**src/rtl/audio_pkg.sv**
```systemverilog
// Shared audio definitions: envelope state encoding, volume ceiling and the
// level-to-peak amplitude table used by the note arbiter and tone generators.
package audio_pkg;

  localparam logic [3:0] VOL_MAX = 4'd15;

  typedef enum logic [1:0] {
    ST_IDLE    = 2'd0,
    ST_ATTACK  = 2'd1,
    ST_SUSTAIN = 2'd2,
    ST_RELEASE = 2'd3
  } env_state_e;

  // Positive square-wave peak for an envelope level. Odd levels use 0x999 in
  // the low 12 bits and even levels 0xFFF, giving roughly 0.6/1.0 steps per
  // high-nibble increment.
  function automatic logic [15:0] amp_of_level(input logic [3:0] level);
    logic [15:0] amp;
    logic [3:0]  lm1;
    amp = '0;
    lm1 = level - 4'd1;
    if (level != 4'd0) begin
      amp = {1'b0, lm1[3:1], (level[0] ? 12'h999 : 12'hFFF)};
    end
    return amp;
  endfunction

endpackage

```
**src/rtl/step_prescaler.sv**
```systemverilog
// Envelope step prescaler: free-running counter 0..STEP_CYCLES-1 that pulses
// step_o for one cycle on the final count.
//   clk_i   : system clock
//   rst_i   : synchronous active-high reset
//   clear_i : synchronous counter clear (restarts the step period)
//   step_o  : one-cycle step strobe
module step_prescaler #(
  parameter int STEP_CYCLES = 100000
) (
  input  logic clk_i,
  input  logic rst_i,
  input  logic clear_i,
  output logic step_o
);

  localparam int CNT_W = $clog2(STEP_CYCLES);
  localparam logic [CNT_W-1:0] LAST = CNT_W'(STEP_CYCLES - 1);

  logic [CNT_W-1:0] count_q;
  logic [CNT_W-1:0] count_d;

  assign step_o = (count_q == LAST);

  always_comb begin
    count_d = count_q + CNT_W'(1);
    if (clear_i || step_o) begin
      count_d = '0;
    end
  end

  always_ff @(posedge clk_i) begin
    if (rst_i) begin
      count_q <= '0;
    end else begin
      count_q <= count_d;
    end
  end

endmodule

```
**src/rtl/note_voice_arbiter.sv**
```systemverilog
// Note voice arbiter: grants the shared tone path to one of N_KEYS keys
// (most-recent press wins, legato fallback to lowest held key) and runs an
// IDLE/ATTACK/SUSTAIN/RELEASE envelope ramping toward the user volume.
//   clk, rst   : system clock, synchronous active-high reset
//   key_req    : debounced key levels, 1 = held
//   volume     : target envelope level 0..15
//   note_valid : a note is sounding (state != IDLE)
//   note_sel   : index of granted key
//   env_level  : current envelope level
//   amp_max    : positive peak for env_level
//   amp_min    : two's-complement negative of amp_max
module note_voice_arbiter
  import audio_pkg::*;
#(
  parameter int N_KEYS      = 3,
  parameter int STEP_CYCLES = 100000,
  parameter int SEL_W       = (N_KEYS > 1) ? $clog2(N_KEYS) : 1
) (
  input  logic              clk,
  input  logic              rst,
  input  logic [N_KEYS-1:0] key_req,
  input  logic [3:0]        volume,
  output logic              note_valid,
  output logic [SEL_W-1:0]  note_sel,
  output logic [3:0]        env_level,
  output logic [15:0]       amp_max,
  output logic [15:0]       amp_min
);

  env_state_e        state_q, state_d;
  logic [3:0]        env_q, env_d;
  logic [SEL_W-1:0]  sel_q, sel_d;
  logic [N_KEYS-1:0] key_q;

  logic [N_KEYS-1:0] rise;
  logic              rise_any;
  logic              held_any;
  logic [SEL_W-1:0]  rise_idx;
  logic [SEL_W-1:0]  held_idx;
  logic              granted_held;
  logic              step;
  logic              presc_clr;

  step_prescaler #(
    .STEP_CYCLES(STEP_CYCLES)
  ) u_step_prescaler (
    .clk_i  (clk),
    .rst_i  (rst),
    .clear_i(presc_clr),
    .step_o (step)
  );

  assign rise         = key_req & ~key_q;
  assign granted_held = key_req[sel_q];

  // Lowest-index encoders for new presses and for currently held keys.
  always_comb begin
    rise_any = 1'b0;
    held_any = 1'b0;
    rise_idx = '0;
    held_idx = '0;
    for (int unsigned i = 0; i < N_KEYS; i++) begin
      if (rise[i] && !rise_any) begin
        rise_any = 1'b1;
        rise_idx = SEL_W'(i);
      end
      if (key_req[i] && !held_any) begin
        held_any = 1'b1;
        held_idx = SEL_W'(i);
      end
    end
  end

  always_comb begin
    state_d   = state_q;
    env_d     = env_q;
    sel_d     = sel_q;
    presc_clr = 1'b0;
    case (state_q)
      ST_IDLE: begin
        env_d = '0;
        if (rise_any) begin
          state_d   = ST_ATTACK;
          sel_d     = rise_idx;
          presc_clr = 1'b1;
        end
      end
      ST_ATTACK: begin
        if (!held_any) begin
          state_d = ST_RELEASE;
        end else begin
          if (rise_any) begin
            sel_d = rise_idx;
          end else if (!granted_held) begin
            sel_d = held_idx;
          end
          // A fresh press keeps us in ATTACK even if the level is reached.
          if (!rise_any && (env_q >= volume)) begin
            state_d = ST_SUSTAIN;
          end else if (step && (env_q < volume) && (env_q != VOL_MAX)) begin
            env_d = env_q + 4'd1;
          end
        end
      end
      ST_SUSTAIN: begin
        if (rise_any) begin
          state_d = ST_ATTACK;
          sel_d   = rise_idx;
        end else if (!held_any) begin
          state_d = ST_RELEASE;
        end else begin
          if (!granted_held) begin
            sel_d = held_idx;
          end
          if (step) begin
            if ((env_q < volume) && (env_q != VOL_MAX)) begin
              env_d = env_q + 4'd1;
            end else if ((env_q > volume) && (env_q != 4'd0)) begin
              env_d = env_q - 4'd1;
            end
          end
        end
      end
      ST_RELEASE: begin
        if (rise_any) begin
          state_d = ST_ATTACK;
          sel_d   = rise_idx;
        end else if (env_q == 4'd0) begin
          state_d = ST_IDLE;
        end else if (step) begin
          env_d = env_q - 4'd1;
          // Leave on the same edge the level lands at zero.
          if (env_q == 4'd1) begin
            state_d = ST_IDLE;
          end
        end
      end
      default: begin
        state_d = ST_IDLE;
        env_d   = '0;
      end
    endcase
  end

  always_ff @(posedge clk) begin
    if (rst) begin
      state_q <= ST_IDLE;
      env_q   <= '0;
      sel_q   <= '0;
      key_q   <= '0;
    end else begin
      state_q <= state_d;
      env_q   <= env_d;
      sel_q   <= sel_d;
      key_q   <= key_req;
    end
  end

  assign note_valid = (state_q != ST_IDLE);
  assign note_sel   = sel_q;
  assign env_level  = env_q;
  assign amp_max    = amp_of_level(env_q);
  assign amp_min    = 16'h0000 - amp_max;

endmodule

```
**config.mk**
```make
export PLATFORM = asap7
export DESIGN_NAME = note_voice_arbiter
export DESIGN_NICKNAME = d
export VERILOG_FILES = /design/src/rtl/audio_pkg.sv /design/src/rtl/step_prescaler.sv /design/src/rtl/note_voice_arbiter.sv
export SDC_FILE = /design/constraint.sdc
export NUM_CORES = 1
export LEC_CHECK = 0
export ABC_AREA = 1
export BUFFER_PORTS_ARGS = -buffer_cell BUFx3_ASAP7_75t_R
export CAP_MARGIN = 20
export CORE_AREA = 3 3 11.8 12
export CORNER = TC
export DETAILED_ROUTE_END_ITERATION = 12
export DIE_AREA = 0 0 14.8 15
export GPL_TIMING_DRIVEN = 1
export PLACE_DENSITY = 0.67
export SLEW_MARGIN = 10
export SYNTH_ARGS = -nofsm -noshare
export SYNTH_HDL_FRONTEND = slang
export SYNTH_SLANG_ARGS = --single-unit
```
**constraint.sdc**
```tcl
# times in ps, capacitances in fF
create_clock -name clk -period 290 [get_ports clk]
set_input_delay 58 -clock clk [delete_from_list [all_inputs] [get_ports clk]]
set_output_delay 58 -clock clk [all_outputs]
set_load 3 [all_outputs]
```
Word level (Yosys, flattened, before mapping)
Cells that the tools add are included.
Word-level totals
  bits of input ports: 9
  flip-flop bits (word level): 28
  output and inout port bits: 39
  word-level logic and storage cells: 107
Operators by class
  add/subtract/negate cells: 4
  reductions and logical operators: 24
  bitwise gates (word level): 2
  equality and inequality tests: 23
  magnitude comparators: 4
  muxes and demuxes: 45
Operator list (number)
  $mux W4: 11
  $mux W2: 17
  $ne A2 B2 Y1 const B: 10
  $add A17 B1 Y17 const B: 1
  $eq A17 B17 Y1 const B: 1
  $pmux W4 S4: 1
  $sub A1 B16 Y16 const A: 1
  $mux W15: 1
  $ne A3 B3 Y1 const B: 4
  $ne A4 B4 Y1 const B: 3
  $mux W1: 11
  $mux W11: 1
  $reduce_and A10 Y1: 1
  $logic_and A1 B1 Y1: 9
  $pmux W2 S4: 1
  $pmux W2 S3: 1
  $logic_not A1 Y1: 5
  $reduce_and A5 Y1: 1
  $add A4 B1 Y4 const B: 1
  $eq A2 B2 Y1 const B: 2
  $eq A4 B1 Y1 const B: 1
  $ge A4 B4 Y1: 1
  $gt A4 B4 Y1: 1
  $logic_not A4 Y1: 1
  other kinds (14): 15

Depth between registers and ports, before layout
Gate-level depths: netlist of run 1.
  word-level depth: 14
  gate-level depth with buffers: 10

Hierarchy
Synthesis of run 1 repeated with hierarchy kept, for this count alone.
Unflattened totals
  cell total of the unflattened synthesis: 300
  area, all modules: 34.905 um^2
By module, submodules not included
  note_voice_arbiter: sequential area each 3.208 um^2, cells an instance 192, times used 1, area an instance 20.325 um^2
  step_prescaler: sequential area each 4.957 um^2, cells an instance 108, times used 1, area an instance 14.580 um^2

Worst setup path before layout of run 1
No wires, ideal clock.
  kind: register to register
  from: register env_q[2] (netlist: env_level[2])
  to: register env_q[0] (netlist: env_level[0])
  setup time: 20.4 ps
  stages on the path, launching flop included: 11
  path buffers: 1
  data arrival time: 248.8 ps
  slack: 20.9 ps
  clock period less this slack: 269.1 ps
  required time: 269.6 ps
  cells stage by stage: DFFHQNx1 > BUFx6f > XOR2x1 > NAND2x2 > OAI21x1 > NAND2x2 > AOI21x1 > INVx2 > NAND2x1 > OAI21x1 > NOR2x2
Between the ends
  word-level cells in the longest chain between the ends: 7
  elaborated cells between the ends (all ways): 21
RTL lines
  start: declaration: RTL line note_voice_arbiter.sv:31  | logic [3:0] env_q, env_d;
  start signal: assignment: RTL line note_voice_arbiter.sv:153  | env_q <= env_d;
  $lt A4 B4 Y1 or $ne A4 B4 Y1 (tied branches): RTL line note_voice_arbiter.sv:100, note_voice_arbiter.sv:116
  $logic_and A1 B1 Y1: RTL line note_voice_arbiter.sv:116  | if ((env_q < volume) && (env_q != VOL_MAX)) begin
  $mux W4: RTL line note_voice_arbiter.sv:116
  $mux W4: RTL line note_voice_arbiter.sv:115  | if (step) begin
  $mux W4: RTL line note_voice_arbiter.sv:109  | end else if (!held_any) begin
  $mux W4: RTL line note_voice_arbiter.sv:106  | if (rise_any) begin
  $pmux W4 S4: RTL line note_voice_arbiter.sv:79  | case (state_q)
Several ways; a longest one is shown, not always the timed one. The select of a mux whose other input is x is not followed.
A chain may end at the register's enable or synchronous reset.

Final worst setup path of run 1
  from: register env_q[1] (netlist: env_level[1])
  to: output port amp_max[6]
Between the ends
  word-level cells in the longest chain between the ends: 2
RTL lines
  $reduce_bool A4 Y1: RTL line audio_pkg.sv:22  | if (level != 4'd0) begin
  $mux W15: RTL line audio_pkg.sv:22
  end: declaration: RTL line note_voice_arbiter.sv:26  | output logic [15:0] amp_max,
Every way passes these cells.

==> results of run 1 <==
-- power groups by stage --
stage               combinational [mW]  clock (mW)  sequential (mW)
floorplan                        0.473           0            0.155
global placement                 0.608           0            0.161
detailed placement               0.611           0            0.161
CTS                              0.668      0.0471            0.151
global route                     0.706      0.0493            0.152
finish                           0.665      0.0454            0.151
-- how the worst max path moves through the flow --
stage,depth (start not counted),slack (ps),endpoint,from
final,4,-1,amp_max[6],env_level[1]
after global routing,4,-11,amp_max[9],env_level[1]
after CTS,5,-4,amp_max[12],env_level[0]
after detailed placement,9,7,env_level[1],env_level[3]
after global placement,9,11,state_q[0],env_level[3]
after floorplan,10,21,env_level[0],env_level[2]
-- layout make-up --
type | count | area [um2] | share of cell area [%]
timing repair buffer | 72 | 6.36 | 15.7
sequential | 28 | 8.18 | 20.2
tie | 6 | 0.262 | 0.648
tap | 64 | 1.87 | 4.61
clock buffer | 3 | 0.219 | 0.540
multi-input combinational | 206 | 21.8 | 53.7
inverter | 40 | 1.85 | 4.57
-- critical path: cells and delay by family (launching register included) --
family	cells	cell delay (ps)
buf+inv	2	54
flops	1	66
simple gates	2	61
-- per-stage QoR --
stage / TNS [ps] / utilization (%) / cell area [um2] / power [mW] / hold WS [ps]
after CTS: -16.6 / 53.1 / 40.2 / 0.866 / 14.0
after global routing: -210 / 53.6 / 40.5 / 0.907 / 12.1
after detailed placement: 0 / 51.3 / 38.8 / 0.771 / 54.2
after global placement: 0 / 51.3 / 38.8 / 0.769 / 53.8
after floorplan: 0 / - / 34.2 / 0.628 / 52.3
final: -7.66 / 53.6 / 40.5 / 0.861 / 13.7
-- Yosys cell counts, types with 4 or more instances --
cell	number	area share (%)
DFFHQNx1	28	24
OR3x1	4	1.0
INVx1	37	4.8
NOR2x2	4	1.7
NOR3x1	5	2.4
XOR2x2	5	2.4
OAI21x1	14	4.8
NOR2x1	42	11
AND2x2	13	3.3
BUFx2	25	5.4
NAND3x1	6	2.8
AO21x1	16	4.1
BUFx6f	4	1.7
AOI21x1	16	5.5
AND3x1	15	3.9
NAND2x1	52	13
-- registers in the layout, indices dropped and copies added, names as in the netlist --
signal / count
env_level: 4
key_q: 3
note_sel: 2
state_q: 2
u_step_prescaler.count_q: 17
-- kinds of logic (layout without fill, tap and decap cells) --
family	count (synthesis)	after routing	synth area share, %
AO/OA/AOI/OAI	49	49	15.4
XOR/XNOR	10	10	4.80
buffers and inverters	71	115	12.9
flip-flops	28	28	24.0
other	1	6	0.129
AND/OR/NAND/NOR	147	147	42.7
-- routing by layer --
layer | share of wire, % | wire length (um) | vias to the layer above
M7 | 0 | 0 | -
M6 | 0 | 0 | 0
M5 | 5.5 | 37 | 0
M4 | 8.0 | 54 | 22
M3 | 44 | 294 | 95
M2 | 42 | 286 | 1225
M1 | - | - | 1018
-- timing repair --
item | CTS | global route
gates resized for setup | 6 | 5
endpoints found under the setup margin | 20 | 34
hold endpoints to repair | 0 | 0
pin swaps | 5 | 6
setup buffers | 11 | 1
==> flow_metrics.tcl, run 1 <==
set metrics [dict create \
    p_sw_share_pct 48.8 \
    areaGrowthSynthToFinish_pct 19.1 \
    crit_path_max_incr_delay_ps 66 \
    hold_start "rst" \
    ys_warn_count 1 \
    power_frac_clock_pct 5.3 \
    hold_viol_final 0 \
    clock-sinks 28 \
    fillers 424 \
    violations "negative setup slack" \
    htreeDepth 1 \
    power.share.sequential_pct 17.5 \
    worstPathCellList "BUFx3, AND3x1, NOR2x2, BUFx3" \
    gp_congestion 0.532 \
    powerDensity_nw_per_um2 21300 \
    setup-violations-final 6 \
    syn_area_per_cell_um2 0.111 \
    ys_dominant_reg_cell "DFFHQNx1" \
    worstPathRequired_ps 232 \
    nNetsFinal 366 \
    pwr-share-comb_pct 77.2 \
    initial_core_util_pct 45.0 \
    reg2reg_depth 10 \
    p_int_uw 441 \
    drive_gt1_share_pct 33.8 \
    dp_slack_ps 6.99 \
    cp_common_cell "BUFx3" \
    ys_seq_area_share_pct 24.0 \
    wl_per_cell_um 1.61 \
    place.port_buffers 41 \
    p_switching_uw 420 \
    drtAntennaViolNets 0 \
    cpMaxStageDelayCell "DFFHQNx1" \
    cts_made_buffers 3 \
    min_to "env_level[3]" \
    io_pins 48 \
    max_freq_mhz 3430 \
    die-area_um2 222 \
    critPathLaunchType "flip-flop" \
    r2r-start "env_level[3]" \
    grt_overflow 0 \
    finalCritPeriodShare_pct 100 \
    dp_cells 404 \
    drtIter0Drc 32 \
    ys_async_sr_fraction_pct 0 \
    max-vdd-ir-drop_uv 6680 \
    ys_ff_latch 28 \
    hold_depth 2 \
    min_period_ps 291 \
    critPathArrivalTime_ps 233 \
    dr.pass1.iters 3 \
    tritoncts "built" \
    fin_ws_ps -1.36 \
    rrSetupSlack_ps 0.9 \
    maxCapViolations 0 \
    grt_max_degree 15 \
    max_slew_margin_pct 75.7 \
    grt_pass1_wl_um 1070 \
    die_h_um 15 \
    critPathCaptureType "primary output" \
    hold_path_class "input pin to flip-flop" \
    rsz0062_at_grt "true" \
    grt_pass1_vias 2277 \
    clock_latency_ps 54 \
    ctsHoldBuffers 0 \
    clockRootBuffer "BUFx2" \
    detail_route.vias_per_cell 5.63 \
    status "finished with violations" \
    critPathKind "flip-flop to primary output" \
    drc 0 \
    rows 32 \
    syn-instance-count 306 \
    tightest_slew_ps 77.8 \
    yosys.cell_types.count 29 \
    grt_usage_pct 3.70 \
    final_max_slew_viol_count 0 \
    instances_no_fill 419 \
    core-area_um2 75.6 \
    cp_max_fo 6 \
    use_m4_pct 1.15 \
    wl_um 673 \
    final_common_cell "BUFx3" \
    clk_pin_slew_ps 49 \
    leakagePower_nw 35.8 \
    vias 2360 \
    grtUsagem3_pct 6.86 \
    syn_area_um2 34.0 \
    fin_skew_ps 6.08 \
    place_hpwl_um 581 \
    final_cell_mix "BUFx3 (71), NAND2x1 (50), NOR2x1 (39), INVx1 (35), DFFHQNx1 (27)" \
    regToRegEndpoint "env_level[1]" \
    antenna_cells 0 \
    cts_buffer_depth 2 \
    top_usage_layer "M2" \
    die_x_um 14.8 \
    use_m2_pct 8.48 \
]
Note: power is estimated with default switching activity, not from simulation.
==> run 2: changes to the inputs <==
- CELL_PAD_IN_SITES_DETAIL_PLACEMENT: default -> 1
- CELL_PAD_IN_SITES_GLOBAL_PLACEMENT: default -> 1
- CORE_AREA: 3 3 11.8 12 -> 3 3 12 12.2
- DIE_AREA: 0 0 14.8 15 -> 0 0 15 15.2
- PLACE_DENSITY: 0.67 -> default
- PLACE_DENSITY_LB_ADDON: default -> 0.1
==> run 2 against run 1 <==
Net effect: the flow still finishes with violations (negative setup slack); setup slack lost 1.2 ps; die area grew 2.7%; first-iteration DRC count shrank 31%; design area grew 2.7%; largest power group unchanged.
==> flow_metrics.tcl, run 2 (synthesis results as in run 1) <==
set metrics [dict create \
    die-area_um2 228 \
    areaGrowthSynthToFinish_pct 22.3 \
    worstPathRequired_ps 351 \
    wl_m4_um 58 \
    clk_pin_slew_ps 49 \
    vias 2381 \
    drc 0 \
    die_h_um 15.2 \
    grt_pass1_wl_um 1210 \
    grt_overflow 0 \
    largest_reg_flops 17 \
    detail_route.vias_per_cell 5.56 \
    setup-violations-final 6 \
    max-vdd-ir-drop_uv 7810 \
    fin_skew_ps 7.71 \
    final_max_slew_viol_count 0 \
    initial_core_util_pct 42.6 \
    largest-register "u_step_prescaler.count_q" \
    status "finished with violations" \
    drive_gt1_share_pct 35.4 \
    fin_ws_ps -2.52 \
    io_pins 48 \
    finish.utilization_pct 52.1 \
    critPathKind "flip-flop to flip-flop" \
    rsz0062_at_grt "true" \
    tightest_slew_ps 82.2 \
    wl_um 768 \
    hold_path_class "input pin to flip-flop" \
    dr.pass1.iters 2 \
    drtAntennaViolNets 0 \
    cpMaxStageDelayCell "DFFHQNx1" \
    fin_area_um2 41.6 \
    place.port_buffers 41 \
    critPathCaptureType "flip-flop" \
    final_cell_mix "BUFx3 (69), NAND2x1 (51), NOR2x1 (39), INVx1 (34), DFFHQNx1 (27)" \
    grt_max_degree 17 \
    cts_buffer_depth 2 \
    crit_path_max_incr_delay_ps 67 \
    grt_usage_pct 4.04 \
    place_hpwl_um 648 \
    finalHoldWorstSlack_ps 16.7 \
    max_slew_margin_pct 74.3 \
    leakagePower_nw 38.3 \
    rrSetupSlack_ps -3 \
    rows 33 \
    worstPathCellList "BUFx3, BUFx6f, BUFx6f, XOR2x2, NAND2x1, NOR3x1, NOR2x1, NAND3x1, NOR2x2, NOR2x1, NOR2x2" \
    setup_tns_ps -9.16 \
    top_layer_used "M5" \
    hold_viol_final 0 \
    maxCapViolations 0 \
    cp_max_fo 4 \
    gp_congestion 0.529 \
    drt-m2-wl_um 328 \
    clock_latency_ps 56 \
    wl_m3_um 346 \
    tritoncts "built" \
    place_area_um2 39.0 \
    powerDensity_nw_per_um2 21700 \
    critPathLaunchType "flip-flop" \
    htreeDepth 1 \
    core-area_um2 79.9 \
    clockRootBuffer "BUFx2" \
    nNetsFinal 372 \
    antenna_cells 0 \
    grt_pass1_vias 2374 \
    violations "negative setup slack" \
    finalCritPeriodShare_pct 101 \
    clock-sinks 28 \
    cts_made_buffers 3 \
    max_freq_mhz 3420 \
    die_x_um 15 \
    drtIter0Drc 22 \
    p_total_uw 904 \
    critPathArrivalTime_ps 354 \
    min_period_ps 293 \
    wl_per_cell_um 1.79 \
    final_common_cell "BUFx3" \
]
-- run 2: worst max-delay path: cells and delay by family, from the launching register on --
| kind | cells | cell delay (ps) |
|---|---|---|
| and+or+nand+nor | 7 | 133 |
| DFF | 1 | 67 |
| xor gates and xnor gates | 1 | 32 |
| buffers and inverters | 3 | 65 |
-- run 2: final cells by class --
class | instances | area [um2]
multi-input combinational | 206 | 21.7
tie | 6 | 0.262
fill | 604 | 38.3
clock buffer | 3 | 0.219
sequential | 28 | 8.18
clock inverter | 1 | 0.0729
inverter | 40 | 1.88
timing repair buffer | 78 | 7.35
tap | 66 | 1.92
-- run 2: path summary, 6_finish.rpt --
| kind | startpoint | endpoint | cells past startpoint |
|---|---|---|---|
| max | env_level[1] | env_level[1] | 11 |
| min | rst | env_level[2] | 2 |
| max reg2reg | env_level[1] | env_level[1] | 11 |
| min reg2reg | u_step_prescaler.count_q[10] | u_step_prescaler.count_q[10] | 1 |
-- run 2: timing repair --
action	in CTS	in global routing
hold buffers	0	0
gates cloned	0	0
pin swaps	5	12
endpoints found under the setup margin	21	33
setup buffers	9	7
resized for setup	11	11
endpoints found under the hold margin	0	0
-- run 2: report_power, final --
group          internal [mW]  switching [mW]
registers              0.138          0.0103
logic                  0.317           0.389
clock network         0.0124          0.0376
-- run 2: stage by stage --
step,instances,worst slack (ps)
after global routing,428,-11.9
after detailed placement,408,9.76
after CTS,421,-5.13
after floorplan,311,20.9
after global placement,408,11.8
final,428,-2.52
-- run 2: per-layer routing --
| metal | track usage [%] | vias up |
|---|---|---|
| M4 | 1.48 | 24 |
| M5 | 1.17 | 0 |
| M2 | 9.16 | 1255 |
| M6 | 0 | 0 |
| M7 | 0 | - |
| M1 | - | 1027 |
| M3 | 7.74 | 75 |
